<file path="src/rtl/uart_pkg.sv">
// Shared UART definitions: transmit FSM states, TX mux select codes and parity type constants.
// Used by uart_tx_ctrl and uart_parity_calc; parity logic is gated by UART_TX_PARITY_EN.
package uart_pkg;

  typedef enum logic [2:0] {
    IDLE   = 3'd0,
    START  = 3'd1,
    DATA   = 3'd2,
    PARITY = 3'd3,
    STOP   = 3'd4
  } uart_tx_state_t;

  localparam logic [1:0] MUX_START = 2'b00;
  localparam logic [1:0] MUX_STOP  = 2'b01;
  localparam logic [1:0] MUX_DATA  = 2'b10;
  localparam logic [1:0] MUX_PAR   = 2'b11;

  localparam logic PAR_EVEN = 1'b0;
  localparam logic PAR_ODD  = 1'b1;

  typedef struct packed {
    logic [1:0] mux;
    logic       ser_en;
    logic       busy;
  } tx_out_t;

  // Moore output decode; STOP drops busy so the serializer can reload during the stop bit
  function automatic tx_out_t state_outputs(input uart_tx_state_t st);
    tx_out_t o;
    o = '{mux: MUX_STOP, ser_en: 1'b0, busy: 1'b0};
    case (st)
      IDLE:    o = '{mux: MUX_STOP,  ser_en: 1'b0, busy: 1'b0};
      START:   o = '{mux: MUX_START, ser_en: 1'b0, busy: 1'b1};
      DATA:    o = '{mux: MUX_DATA,  ser_en: 1'b1, busy: 1'b1};
      PARITY:  o = '{mux: MUX_PAR,   ser_en: 1'b0, busy: 1'b1};
      STOP:    o = '{mux: MUX_STOP,  ser_en: 1'b0, busy: 1'b0};
      default: o = '{mux: MUX_STOP,  ser_en: 1'b0, busy: 1'b0};
    endcase
    return o;
  endfunction

endpackage

</file>
<file path="src/rtl/uart_parity_calc.sv">
// Combinational parity generator: XOR reduction of the payload, inverted for odd parity.
// Shared between the TX controller and the RX checker.
module uart_parity_calc
  import uart_pkg::*;
#(
  parameter int DATA_WIDTH = 8
) (
  input  logic [DATA_WIDTH-1:0] data,
  input  logic                  par_typ,
  output logic                  par_bit
);

  assign par_bit = (^data) ^ (par_typ == PAR_ODD);

endmodule

</file>
<file path="src/rtl/uart_tx_ctrl.sv">
// UART transmit frame sequencer: start, data, optional parity and stop slots, one slot per bit clock.
// Build with UART_TX_PARITY_EN defined to include the parity slot and parity bit register.
module uart_tx_ctrl
  import uart_pkg::*;
#(
  parameter int DATA_WIDTH = 8
) (
  input  logic                  CLK,
  input  logic                  RST,
  input  logic [DATA_WIDTH-1:0] P_Data,
  input  logic                  Data_Valid,
  input  logic                  PAR_EN,
  input  logic                  PAR_TYP,
  input  logic                  Ser_Done,
  output logic                  Ser_Enable,
  output logic [1:0]            Mux_Sel,
  output logic                  Par_Bit,
  output logic                  Busy
);

  localparam int CNT_W = $clog2(DATA_WIDTH + 1);

  uart_tx_state_t   state_r;
  uart_tx_state_t   next_s;
  logic [CNT_W-1:0] bit_cnt_r;
  logic             accept_s;
  logic             wd_expire_s;
  logic             data_end_s;
  logic             par_en_s;
  tx_out_t          next_out_s;

  assign accept_s    = Data_Valid && !Busy;
  assign wd_expire_s = (bit_cnt_r == CNT_W'(DATA_WIDTH - 1));
  assign data_end_s  = Ser_Done || wd_expire_s;

`ifdef UART_TX_PARITY_EN
  logic par_en_r;
  logic par_bit_r;
  logic par_calc_s;

  uart_parity_calc #(
    .DATA_WIDTH (DATA_WIDTH)
  ) u_parity (
    .data    (P_Data),
    .par_typ (PAR_TYP),
    .par_bit (par_calc_s)
  );

  // Parity enable and parity bit are captured on accept and held until the next one
  always_ff @(posedge CLK) begin
    if (RST) begin
      par_en_r  <= 1'b0;
      par_bit_r <= 1'b0;
    end else if (accept_s) begin
      par_en_r  <= PAR_EN;
      par_bit_r <= par_calc_s;
    end else begin
      par_en_r  <= par_en_r;
      par_bit_r <= par_bit_r;
    end
  end

  assign par_en_s = par_en_r;
  assign Par_Bit  = par_bit_r;
`else
  logic unused_par_s;

  assign unused_par_s = ^{P_Data, PAR_EN, PAR_TYP};
  assign par_en_s     = 1'b0;
  assign Par_Bit      = 1'b0;
`endif

  // Next-state logic; the watchdog stands in for a missing Ser_Done on the last data bit
  always_comb begin
    next_s = state_r;
    case (state_r)
      IDLE: begin
        if (accept_s) next_s = START;
        else          next_s = IDLE;
      end
      START: next_s = DATA;
      DATA: begin
        if (data_end_s) begin
          if (par_en_s) next_s = PARITY;
          else          next_s = STOP;
        end else begin
          next_s = DATA;
        end
      end
      PARITY: next_s = STOP;
      STOP: begin
        if (accept_s) next_s = START;
        else          next_s = IDLE;
      end
      default: next_s = IDLE;
    endcase
  end

  assign next_out_s = state_outputs(next_s);

  // State register
  always_ff @(posedge CLK) begin
    if (RST) state_r <= IDLE;
    else     state_r <= next_s;
  end

  // Data-bit watchdog: zero on the first DATA cycle, counts each further DATA cycle
  always_ff @(posedge CLK) begin
    if (RST)                  bit_cnt_r <= '0;
    else if (state_r != DATA) bit_cnt_r <= '0;
    else                      bit_cnt_r <= bit_cnt_r + CNT_W'(1);
  end

  // Outputs are registered from the next-state decode so they line up with the state register
  always_ff @(posedge CLK) begin
    if (RST) begin
      Mux_Sel    <= MUX_STOP;
      Ser_Enable <= 1'b0;
      Busy       <= 1'b0;
    end else begin
      Mux_Sel    <= next_out_s.mux;
      Ser_Enable <= next_out_s.ser_en;
      Busy       <= next_out_s.busy;
    end
  end

endmodule

</file>
<file path="config.mk">
export PLATFORM = ihp-sg13g2
export DESIGN_NAME = uart_tx_ctrl
export DESIGN_NICKNAME = d
export VERILOG_FILES = /design/src/rtl/uart_pkg.sv /design/src/rtl/uart_parity_calc.sv /design/src/rtl/uart_tx_ctrl.sv
export SDC_FILE = /design/constraint.sdc
export NUM_CORES = 1
export LEC_CHECK = 0
export BUFFER_PORTS_ARGS = -buffer_cell sg13g2_buf_2
export CELL_PAD_IN_SITES_DETAIL_PLACEMENT = 0
export CELL_PAD_IN_SITES_GLOBAL_PLACEMENT = 1
export CORE_AREA = 18 18 81 84
export CTS_CLUSTER_SIZE = 6
export DETAILED_ROUTE_END_ITERATION = 7
export DIE_AREA = 0 0 99 102
export GPL_ROUTABILITY_DRIVEN = 0
export MAX_ROUTING_LAYER = Metal4
export PLACE_DENSITY = 0.53
export SLEW_MARGIN = 0
export SYNTH_ARGS = -nofsm -noshare
export SYNTH_HDL_FRONTEND = slang
export SYNTH_HIERARCHICAL = 1
export SYNTH_SLANG_ARGS = --single-unit
</file>
<file path="constraint.sdc">
create_clock -name CLK -period 0.91 [get_ports CLK]
set_clock_uncertainty 0.15 [all_clocks]
set_input_delay 0.1365 -clock CLK [delete_from_list [all_inputs] [get_ports CLK]]
set_output_delay 0.1365 -clock CLK [all_outputs]
set_load 0.02 [all_outputs]
</file>
<file path="ihp-sg13g2_excerpts/config.mk">
# From ihp-sg13g2/config.mk (excerpt)
# A value set with ?= is a default, which the design's own settings replace.
export DONT_USE_CELLS += \
sg13g2_lgcp_1 \
sg13g2_sighold \
sg13g2_slgcp_1 \
sg13g2_dfrbp_2
export CORE_MARGIN ?= 17.5
export PLACE_DENSITY ?= 0.65
export MIN_ROUTING_LAYER    ?= Metal2
export MAX_ROUTING_LAYER    ?= Metal5
</file>
<file path="ihp-sg13g2_excerpts/tech.lef">
# From ihp-sg13g2/lef/sg13g2_tech.lef (excerpt)
LAYER Metal2
  TYPE ROUTING ;
  DIRECTION VERTICAL ;
  PITCH 0.48 ;
  WIDTH 0.20 ;
END Metal2
LAYER Metal3
  TYPE ROUTING ;
  DIRECTION HORIZONTAL ;
  PITCH 0.42 ;
  WIDTH 0.20 ;
END Metal3
LAYER Metal4
  TYPE ROUTING ;
  DIRECTION VERTICAL ;
  PITCH 0.48 ;
  WIDTH 0.20 ;
END Metal4
LAYER Metal5
  TYPE ROUTING ;
  DIRECTION HORIZONTAL ;
  PITCH 0.42 ;
  WIDTH 0.20 ;
END Metal5
# From ihp-sg13g2/lef/sg13g2_stdcell.lef (excerpt)
SITE CoreSite
  CLASS CORE ;
  SIZE 0.48 BY 3.78 ;
END CoreSite
</file>
<file path="ihp-sg13g2_excerpts/setRC.tcl">
# From ihp-sg13g2/setRC.tcl (excerpt)
# Resistance in kohm and capacitance in pF, per um of wire. Final timing uses extracted values instead.
set_layer_rc -layer Metal2 -resistance 2.53519E-03 -capacitance 1.69121E-04
set_layer_rc -layer Metal3 -resistance 1.54329E-03 -capacitance 1.82832E-04
set_layer_rc -layer Metal4 -resistance 6.31424E-04 -capacitance 1.66454E-04
set_layer_rc -layer Metal5 -resistance 6.84051E-04 -capacitance 8.57431E-05
set_wire_rc -signal -resistance 2.07259E-03 -capacitance 1.73072E-04
set_wire_rc -clock -resistance 2.48603E-03 -capacitance 1.44812E-04
</file>
<file path="ihp-sg13g2_excerpts/cells.lib">
/* Parts of the Liberty data used for synthesis and timing (excerpt, values as in the source). It
   holds, for a selection of cell families, the type with the most instances after synthesis of run
   1. Some cells of the worst setup path after layout of run 1 are included. Delay tables are given
   for some arcs of that path. Everything else is left out. */
/* ihp-sg13g2/lib/sg13g2_stdcell_typ_1p20V_25C.lib */
library (sg13g2_stdcell_typ_1p20V_25C) {
  delay_model : table_lookup;
  capacitive_load_unit (1,pf);
  leakage_power_unit : "1pW";
  time_unit : "1ns";
  voltage_unit : "1V";
  nom_temperature : 25;
  nom_voltage : 1.2;
  operating_conditions (sg13g2_stdcell_typ_1p20V_25C) {
    process : 1;
    temperature : 25;
    voltage : 1.2;
  }
  lu_table_template (TIMING_DELAY_7x7ds1) {
    variable_1 : input_net_transition;
    variable_2 : total_output_net_capacitance;
  }
  cell (sg13g2_a21oi_1) {
    area : 9.072;
    cell_leakage_power : 114.477;
    pin (Y) {
      direction : "output";
      function : "!((A1*A2)+B1)";
      max_capacitance : 0.3;
    }
    pin (A1) {
      direction : "input";
      capacitance : 0.00301392;
    }
    pin (A2) {
      direction : "input";
      capacitance : 0.00304949;
    }
    pin (B1) {
      direction : "input";
      capacitance : 0.00287829;
    }
  }
  cell (sg13g2_dfrbpq_1) {
    area : 48.9888;
    cell_leakage_power : 510.516;
    pin (Q) {
      direction : "output";
      function : "IQ";
      max_capacitance : 0.3;
    }
    pin (CLK) {
      direction : "input";
      capacitance : 0.00276968;
    }
    pin (D) {
      direction : "input";
      capacitance : 0.00141962;
    }
    pin (RESET_B) {
      direction : "input";
      capacitance : 0.00508666;
    }
    ff (IQ,IQN) {
      clear : "RESET_B'";
      clocked_on : "CLK";
      next_state : "D";
    }
  }
  cell (sg13g2_nand2b_1) {
    area : 9.072;
    cell_leakage_power : 128.618;
    pin (Y) {
      direction : "output";
      function : "!(!A_N*B)";
      max_capacitance : 0.3;
    }
    pin (A_N) {
      direction : "input";
      capacitance : 0.00224218;
    }
    pin (B) {
      direction : "input";
      capacitance : 0.00302537;
    }
  }
  cell (sg13g2_nand3_1) {
    area : 9.072;
    pin (Y) {
      direction : "output";
      function : "!(A*B*C)";
      max_capacitance : 0.3;
      timing () {
        related_pin : "C";
        timing_sense : negative_unate;
        timing_type : combinational;
        cell_fall (TIMING_DELAY_7x7ds1) {
          index_1 ("0.0186, 0.0966, 0.174, 0.3294, 0.6408, 1.263, 2.5074");
          index_2 ("0.001, 0.0234, 0.039, 0.0648, 0.108, 0.18, 0.3");
          values ( \
            "0.0571511, 0.192513, 0.285443, 0.439264, 0.696317, 1.12471, 1.839", \
            "0.0828929, 0.223763, 0.317191, 0.471129, 0.728545, 1.15743, 1.87152", \
            "0.099889, 0.250183, 0.344842, 0.499122, 0.756678, 1.18554, 1.8998", \
            "0.123249, 0.295429, 0.395541, 0.55316, 0.811579, 1.24064, 1.95658", \
            "0.153729, 0.37037, 0.482429, 0.65214, 0.919915, 1.35218, 2.06685", \
            "0.191117, 0.4857, 0.621321, 0.817591, 1.11162, 1.56554, 2.29138", \
            "0.248953, 0.650458, 0.832689, 1.07665, 1.42319, 1.93123, 2.70611" \
          );
        }
      }
    }
    pin (A) {
      direction : "input";
      capacitance : 0.00287977;
    }
    pin (B) {
      direction : "input";
      capacitance : 0.00300949;
    }
    pin (C) {
      direction : "input";
      capacitance : 0.00297917;
    }
  }
  cell (sg13g2_nor2_1) {
    area : 7.2576;
    cell_leakage_power : 82.9235;
    pin (Y) {
      direction : "output";
      function : "!(A+B)";
      max_capacitance : 0.3;
    }
    pin (A) {
      direction : "input";
      capacitance : 0.00304068;
    }
    pin (B) {
      direction : "input";
      capacitance : 0.00291906;
    }
  }
  cell (sg13g2_or2_2) {
    area : 10.8864;
    pin (X) {
      direction : "output";
      function : "(A+B)";
      max_capacitance : 0.6;
      timing () {
        related_pin : "A";
        timing_sense : positive_unate;
        timing_type : combinational;
        cell_fall (TIMING_DELAY_7x7ds1) {
          index_1 ("0.0186, 0.0966, 0.174, 0.3294, 0.6408, 1.263, 2.5074");
          index_2 ("0.001, 0.0468, 0.078, 0.1296, 0.216, 0.36, 0.6");
          values ( \
            "0.120569, 0.199018, 0.236608, 0.295678, 0.392412, 0.552065, 0.817967", \
            "0.151225, 0.230196, 0.268125, 0.327146, 0.423749, 0.583564, 0.849459", \
            "0.174911, 0.254961, 0.293035, 0.352274, 0.448916, 0.608921, 0.875103", \
            "0.212216, 0.295897, 0.334406, 0.393909, 0.490658, 0.650561, 0.916336", \
            "0.266902, 0.357146, 0.396738, 0.457039, 0.553795, 0.713829, 0.97956", \
            "0.340435, 0.4432, 0.485506, 0.547161, 0.643461, 0.802925, 1.06844", \
            "0.437949, 0.558947, 0.605648, 0.670843, 0.770231, 0.931074, 1.19526" \
          );
        }
      }
    }
    pin (A) {
      direction : "input";
      capacitance : 0.00245609;
    }
    pin (B) {
      direction : "input";
      capacitance : 0.00228363;
    }
  }
}
</file>
; ---- Yosys cells after proc, flatten, opt, wreduce, memory -nomap -nowiden
; Index checks and enable logic that the tools add are counted.
[word_totals]
register_bits = 11
input_bits = 14
wordCells = 25
[classes]
reduce_logical = 6
muxes = 4
n_eq_ne = 9
n_addsub = 1
[ops]
columns = op, n
row1 = 3-bit by 2-bit == test with 1-bit output (second input constant), 4
row2 = 3-bit one-hot mux with 4 select lines, 1
row3 = 4-bit one-hot mux with 3 select lines, 1
row4 = 3-bit by 1-bit == test with 1-bit output (second input constant), 2
row5 = 4-bit by 1-bit adder with 4-bit output (second input constant), 1
row6 = 4-bit by 3-bit == test with 1-bit output (second input constant), 1
row7 = 2-bit OR reduction, 2
row8 = 3-bit == test (second input constant), 1
row9 = 3-bit logical NOT, 1
row10 = 3-bit two-way mux, 1
row11 = 3-bit by 2-bit != test with 1-bit output (second input constant), 1
row12 = 1-bit logical AND, 1
row13 = 1-bit logical NOT, 1
row14 = 1-bit logical OR, 1
row15 = 1-bit two-way mux, 1

; ---- Longest topological paths before layout
; Gate-level depths: netlist of run 1.
[depth]
depth_word = 6
ltp_mapped = 4
depth_no_buf = 4

; ---- Worst setup path before layout of run 1
; OpenSTA, ideal clock, no wires.
[synth_timing]
path_kind = register -> register
startpoint = register bit_cnt_r[0]
endpoint = register Busy
path_slack_ps = 35
path_stages_with_launch = 5
n_path_buf = 0
arrival_ps = 604
synth_period_minus_slack_ps = 875
required_ps = 639
setup_time_ps = 121
path_cell_list = dfrbpq_1 -> nand3_1 -> or2_2 -> and4_1 -> nand2b_1
[synth_between]
elab_chain_cells = 6
[synth_rtl]
columns = item, line
row1 = "start, declared", uart_tx_ctrl.sv:25  ; logic [CNT_W-1:0] bit_cnt_r;
row2 = "start signal, assigned", uart_tx_ctrl.sv:111  ; else bit_cnt_r <= bit_cnt_r + CNT_W'(1);
row3 = 4-bit by 3-bit == test with 1-bit output (*), uart_tx_ctrl.sv:33  ; assign wd_expire_s = (bit_cnt_r == CNT_W'(DATA_WIDTH - 1));
row4 = 1-bit logical OR (*), uart_tx_ctrl.sv:34  ; assign data_end_s = Ser_Done || wd_expire_s;
row5 = 3-bit two-way mux (*), uart_tx_ctrl.sv:83  ; if (data_end_s) begin
row6 = 3-bit one-hot mux with 4 select lines (*), uart_tx_ctrl.sv:76  ; case (state_r)
row7 = 3-bit by 2-bit == test with 1-bit output / 3-bit by 1-bit == test with 1-bit output (equally long branches), uart_pkg.sv:31  ; case (st)
row8 = 4-bit one-hot mux with 3 select lines (*), uart_pkg.sv:31
row9 = "end signal, assigned", uart_tx_ctrl.sv:123  ; Busy <= next_out_s.busy;
row10 = "end, declared", uart_tx_ctrl.sv:18  ; output logic Busy
; Mark *: on every way between the ends. The rest lies on a longest branch, timed or not.
; A chain may end at the register's enable or synchronous reset.

; ---- Worst setup path after layout of run 1
[layout_timing]
startpoint = register bit_cnt_r[2]
endpoint = register Busy
; The elaborated chain is that of the path after synthesis.

; ---- The excerpt's cells in the synthesized netlist of run 1
[synth_cells_by_type]
columns = lib_cell, n, area_um2
row1 = dfrbpq_1, 10, 489.9
row2 = nor2_1, 6, 43.5
row3 = a21oi_1, 4, 36.3
row4 = nand2b_1, 3, 27.2
row5 = nand3_1, 2, 18.1
row6 = or2_2, 1, 10.9
row7 = other types (12), 15, 148.8
row8 = total, 41, 774.7

; ---- Worst setup path after layout of run 1, arc by arc
; Loads are pin plus wire capacitance. Wire resistance can move a delay away from a plain table lookup.
[layout_path_start]
path_kind = register -> register
launch_clock_arrival_ns = 0.1567
[layout_arcs]
columns = lib_cell, pins, edge_in_out, input_wire_delay_ns, input_slew_ns, load_cap_pF, arc_delay_ns, out_arrival_ns
row1 = dfrbpq_1, CLK -> Q, rise -> rise, 0.0000, 0.0563, 0.0070, 0.1919, 0.3486
row2 = nand3_1, C -> Y, rise -> fall, 0.0000, 0.0387, 0.0064, 0.0969, 0.4455
row3 = or2_2, A -> X, fall -> fall, 0.0000, 0.0771, 0.0147, 0.1671, 0.6126
row4 = and4_1, A -> X, fall -> fall, 0.0001, 0.0489, 0.0068, 0.0924, 0.7051
row5 = nand2b_1, A_N -> Y, fall -> fall, 0.0000, 0.0345, 0.0026, 0.0763, 0.7814
[layout_path_end]
arrival_ns = 0.7815
required_ns = 0.8084
path_slack_ns = 0.0269

==> results of run 1 <==
layer usage:
| metal | up-vias | share of wire | GRT usage |
|---|---|---|---|
| Metal5 | - | 0 | - |
| Metal4 | 0 | 0 | 0 |
| Metal3 | 0 | 0.41 | 0.0249 |
| Metal2 | 124 | 0.59 | 0.0465 |
| Metal1 | 181 | - | - |
cells in the mapped netlist:
cell type,n
a21oi_1,4
and4_1,1
buf_1,2
dfrbpq_1,10
inv_1,1
nand2_1,3
nand2b_1,3
nand3_1,2
nor2_1,6
nor2b_1,1
nor3_1,1
nor4_2,1
or2_1,1
or2_2,1
tiehi,1
tielo,1
xnor2_1,1
xor2_1,1
kinds of logic after synthesis:
logic type,after synthesis,share of synthesized area
and+or+nand+nor,20,0.239
DFF,10,0.632
AOI/OAI and AO/OA,4,0.0468
buffers and inverters,3,0.0258
xor gates and xnor gates,2,0.0375
other,2,0.0187
worst max-delay path by stage:
stage	start	endpoint	slack, ps	cells past startpoint
finish	bit_cnt_r[2]	Busy	30	4
global route	bit_cnt_r[2]	Busy	-30	4
CTS	bit_cnt_r[2]	Busy	10	4
detailed placement	bit_cnt_r[2]	Busy	20	4
global placement	bit_cnt_r[2]	Busy	20	4
floorplan	bit_cnt_r[0]	Busy	30	4
timing repair:
item / 4_1_cts / 5_1_grt
hold endpoints to repair: 1 / 1
setup buffers: 0 / 1
endpoints found under the setup margin: 1 / 6
pin swaps: 1 / 1
gates resized for setup: 0 / 2
cloned: 0 / 0
power by group through the flow:
stage,registers [mW],clock network (mW),logic [mW]
floorplan,0.641,0,0.0295
global placement,0.634,0,0.0604
detailed placement,0.635,0,0.0603
CTS,0.624,0.163,0.0606
global route,0.625,0.177,0.0671
finish,0.624,0.154,0.0601
worst reg2reg max path: stages (launching register included):
cell      delay, ps
dfrbpq_1        190
nand3_1         100
or2_2           170
and4_1           90
nand2b_1         80
cell type report:
class,count,area share
repair buffers,16,0.130
multi-input cells,26,0.262
clock buffers,3,0.0275
flip-flops and latches,10,0.495
tie cells,11,0.0806
inverters,1,0.00549
cells in the final DEF, fill, tap and decap left out, types with 2 or more instances in the layout:
master,n
a21oi_1,3
buf_1,9
tiehi,10
buf_2,10
nand2_1,3
nand2b_1,3
dfrbpq_1,10
nor2_1,5
nand3_1,2
metrics by stage:
| stage | hold slack [ps] | cell area, sq um |
|---|---|---|
| 2_1_floorplan | 48.8 | 840 |
| 3_3_place_gp | 117 | 947 |
| 3_5_place_dp | 122 | 947 |
| 4_1_cts | -11.9 | 974 |
| 5_1_grt | -16.3 | 991 |
| 6_report | -6.09 | 991 |
sequential cells by signal, summed over array words and instances, names as in the netlist:
| signal | flops |
|---|---|
| bit_cnt_r | 4 |
| Mux_Sel | 1 |
| Ser_Enable | 1 |
| Busy | 1 |
| state_r | 3 |
==> flow_metrics.env, run 1 <==
export IMPL_outcome="finished, violations left"
export IMPL_violations="negative hold slack"
export IMPL_min_period_ps=883
export IMPL_tightestPinTransition_ps=117
export IMPL_r2r_start="bit_cnt_r[2]"
export IMPL_fp_row_count=17
export IMPL_relSlewSlack=0.954
export IMPL_numCtsBuffers=3
export IMPL_metal3WireLength_microns=436
export IMPL_maxCapViolations=0
export IMPL_dp_cells=63
export IMPL_pwr_share_seq=0.744
export IMPL_ant_nets=0
export IMPL_seq_area_sq_um=490
export IMPL_fin_crit_sh=0.970
export IMPL_ir_drop_v=0.00177
export IMPL_cp_required_ps=810
export IMPL_p_int_mw=0.707
export IMPL_yosysSeqAreaShare=0.632
export IMPL_wl_metal2_microns=623
export IMPL_reg2regPathDepth=4
export IMPL_tns_ps=0
export IMPL_multi_input_area_sq_um=259
export IMPL_grt_pass1_wl_microns=1790
export IMPL_worst_hold_path_endpoint="state_r[0]"
export IMPL_max_stage_delay_ps=190
export IMPL_fmax_mhz=1130
export IMPL_crit_fanout=4
export IMPL_fin_nets=83
export IMPL_path_cells="nand3_1 > or2_2 > and4_1 > nand2b_1"
export IMPL_slew_viol_final=0
export IMPL_overflow=0
export IMPL_vias=305
export IMPL_clkPwrFrac=0.184
export IMPL_synth_top_cell_by_area="dfrbpq_1"
export IMPL_die_x_microns=99
export IMPL_r2r_end="Busy"
export IMPL_power_switching_mw=0.132
export IMPL_synth_top_area_frac=0.632
export IMPL_insertion_delay_ps=160
export IMPL_synthCells=41
export IMPL_core_area_sq_um=4010
export IMPL_h_tree_depth=1
export IMPL_cts_reportedPaths_clkPinSlew_ps=60
export IMPL_drv_fanout=0
export IMPL_reg2reg_slack_ps=30
export IMPL_nFillCells=288
export IMPL_hold_viol=1
export IMPL_setup_ws_ps=26.9
export IMPL_total_power_mw=0.839
export IMPL_synthTopCellsByArea="dfrbpq_1 63%, nor2_1 5.6%, a21oi_1 4.7%, nand2b_1 3.5%, nand2_1 2.8%"
export IMPL_wl_per_cell_microns=15.8
export IMPL_rsz0062_at_grt="true"
export IMPL_drtIter0Drc=6
export IMPL_grt_pass1_vias=332
export IMPL_wl_metal4_microns=0
export IMPL_io_pins=19
export IMPL_min_from="Data_Valid"
export IMPL_area_growth_synth_to_final_pct=27.9
export IMPL_antenna_found_initial=0
export IMPL_fin_cells=67
export IMPL_hpwlAfterDp_microns=877
export IMPL_drcViolationCount=0
export IMPL_startpoint_type="flip-flop"
export IMPL_critPathBufInv=0
export IMPL_synth_seq_cells=10
export IMPL_start_util=0.193
export IMPL_crit_family="simple AND/OR/NAND/NOR gates"
export IMPL_pre_cts_ws_ps=16.8
export IMPL_dr_pass1_iters=3
export IMPL_setup_worst_path_class="flip-flop to flip-flop"
export IMPL_p_per_area_nw_per_um2=847
export IMPL_cts_tree="done"
export IMPL_vias_per_cell=4.55
export IMPL_p_comb_frac=0.072
export IMPL_io_buffer_count=7
export IMPL_die_area_sq_um=10100
export IMPL_crit_arrival_ps=780
export IMPL_dieHeight_microns=102
export IMPL_setup_viol=0
export IMPL_yosys_warnings=3
export IMPL_power_switching_share=0.157
export IMPL_syn_area_sq_um=775
export IMPL_whs_ps=-6.09
export IMPL_crit_slowest_cell="dfrbpq_1"
export IMPL_taps=0
export IMPL_leakagePower_nw=190
export IMPL_layout_drive_gt1_share=0.209
export IMPL_clock_sinks=10
export IMPL_yosysUniqueCellTypes=18
export IMPL_drt_total_wl_microns=1060
export IMPL_worstHoldPathCells=3
export IMPL_cts_buffer_depth=2
export IMPL_endpoint_kind="flip-flop"
export IMPL_cts_root_buf="buf_2"
export IMPL_diodes=0
export IMPL_grt_max_degree=6
export IMPL_hold_path_class="input port to flip-flop"
export IMPL_grt_total_usage=0.0239
export IMPL_finalCoreUtilization=0.247
export IMPL_syn_area_per_cell_sq_um=18.9
Note: power is estimated with default switching activity, not from simulation.
==> run 2: changes to the inputs <==
--- a/config.mk
+++ b/config.mk
@@ -14,7 +14,7 @@
 export DIE_AREA = 0 0 99 102
 export GPL_ROUTABILITY_DRIVEN = 0
 export MAX_ROUTING_LAYER = Metal4
-export PLACE_DENSITY = 0.53
+export PLACE_DENSITY_LB_ADDON = 0.1
 export SLEW_MARGIN = 0
 export SYNTH_ARGS = -nofsm -noshare
 export SYNTH_HDL_FRONTEND = slang
==> flow_metrics.env, run 2 (same netlist as run 1, synthesis figures left out) <==
export IMPL_p_per_area_nw_per_um2=819
export IMPL_antenna_found_initial=0
export IMPL_cts_reportedPaths_clkPinSlew_ps=60
export IMPL_start_util=0.193
export IMPL_grt_total_usage=0.0258
export IMPL_cts_root_buf="buf_2"
export IMPL_numCtsBuffers=3
export IMPL_power_switching_mw=0.138
export IMPL_setup_worst_path_class="flip-flop to flip-flop"
export IMPL_fin_crit_sh=0.990
export IMPL_taps=0
export IMPL_violations="negative hold slack"
export IMPL_rsz0062_at_grt="true"
export IMPL_ant_nets=0
export IMPL_die_x_microns=99
export IMPL_cp_required_ps=810
export IMPL_grt_pass1_wl_microns=1820
export IMPL_post_dp_cell_area_sq_um=954
export IMPL_setup_ws_ps=8.86
export IMPL_io_pins=19
export IMPL_min_period_ps=901
export IMPL_whs_ps=-11.6
export IMPL_overflow=0
export IMPL_drv_fanout=0
export IMPL_p_comb_frac=0.074
export IMPL_dieHeight_microns=102
export IMPL_h_tree_depth=1
export IMPL_outcome="finished, violations left"
export IMPL_pwr_share_seq=0.739
export IMPL_dp_cells=64
export IMPL_hpwlAfterDp_microns=943
export IMPL_ir_drop_v=0.00141
export IMPL_relSlewSlack=0.955
export IMPL_regMostFlops="bit_cnt_r"
export IMPL_final_common_cell="buf_1"
export IMPL_nFillCells=289
export IMPL_fmax_mhz=1110
export IMPL_hold_path_class="input port to flip-flop"
export IMPL_area_growth_synth_to_final_pct=33.5
export IMPL_hold_viol=1
export IMPL_drtIter0Drc=16
export IMPL_vias=331
export IMPL_core_area_sq_um=4010
export IMPL_wl_per_cell_microns=17.4
export IMPL_power_switching_share=0.163
export IMPL_startpoint_type="flip-flop"
export IMPL_diodes=0
export IMPL_vias_per_cell=4.60
export IMPL_fp_row_count=17
export IMPL_insertion_delay_ps=160
export IMPL_drt_total_wl_microns=1260
export IMPL_tns_ps=0
export IMPL_pre_cts_ws_ps=5.98
export IMPL_setup_viol=0
export IMPL_layout_drive_gt1_share=0.236
export IMPL_cts_tree="done"
export IMPL_drcViolationCount=0
export IMPL_top_regs="bit_cnt_r: 4 flops, state_r: 3 flops"
export IMPL_fin_cells=72
export IMPL_design_area_sq_um=1030
export IMPL_slew_viol_final=0
export IMPL_die_area_sq_um=10100
export IMPL_grt_max_degree=6
export IMPL_crit_fanout=3
export IMPL_grt_pass1_vias=321
export IMPL_layout_common_cells="14 x buf_1, 10 x tiehi, 10 x buf_2"
export IMPL_dr_pass1_iters=2
export IMPL_clkPwrFrac=0.187
export IMPL_cts_buffer_depth=2
export IMPL_fin_nets=88
export IMPL_tightestPinTransition_ps=112
export IMPL_p_int_mw=0.709
export IMPL_maxCapViolations=0
export IMPL_endpoint_kind="flip-flop"
export IMPL_leakagePower_nw=187
export IMPL_largest_reg_flops=4
export IMPL_io_buffer_count=7
export IMPL_clock_sinks=10
export IMPL_crit_arrival_ps=800
==> run 2: repair_timing <==
| item | CTS | global route |
|---|---|---|
| endpoints found under the hold margin | 1 | 1 |
| gates resized for setup | 0 | 5 |
| pin swaps | 1 | 3 |
| setup endpoints to repair | 1 | 6 |
| setup buffers | 2 | 3 |
==> run 2: path summary, 6_finish.rpt <==
check,startpoint,end,slack (ps),cells past startpoint
worst min register to register,Busy,state_r[0],130,1
worst min-delay path,Data_Valid,state_r[0],-10,3
worst max-delay path,bit_cnt_r[2],Busy,9,4
worst max register to register,bit_cnt_r[2],Busy,9,4
==> run 2: through the flow <==
| stage | util | total power, mW | hold WS (ps) |
|---|---|---|---|
| floorplan | - | 0.670 | 48.8 |
| global placement | 0.238 | 0.698 | 116 |
| detailed placement | 0.238 | 0.697 | 117 |
| CTS | 0.248 | 0.855 | -20.7 |
| global route | 0.258 | 0.882 | -21.4 |
| finish | 0.258 | 0.847 | -11.6 |
==> run 2: worst max-delay path, stage by stage (launching register included) <==
cell and delay (ps):
dfrbpq_1 190, nand3_1 100, or2_2 160, and4_1 110
nand2b_1 80
==> run 2: cell type report <==
cell class | count | area, sq um | area share
sequential | 10 | 494 | 0.477
multi-input combinational | 26 | 263 | 0.254
timing repair buffer | 21 | 165 | 0.160
tie | 11 | 79.8 | 0.0772
clock buffer | 3 | 27.2 | 0.0263
inverter | 1 | 5.44 | 0.00526
==> run 2: per-layer routing <==
layer / wire, microns / track usage
Metal2: 689 / 0.0456
Metal5: 0 / -
Metal4: 0 / 0
Metal3: 566 / 0.0305
==> run 2: power by group through the flow <==
stage	registers [mW]	logic, mW	clock network (mW)
global placement	0.635	0.0633	0
CTS	0.624	0.0624	0.169
finish	0.625	0.0625	0.159
global route	0.625	0.0697	0.188
detailed placement	0.635	0.0623	0
floorplan	0.641	0.0295	0
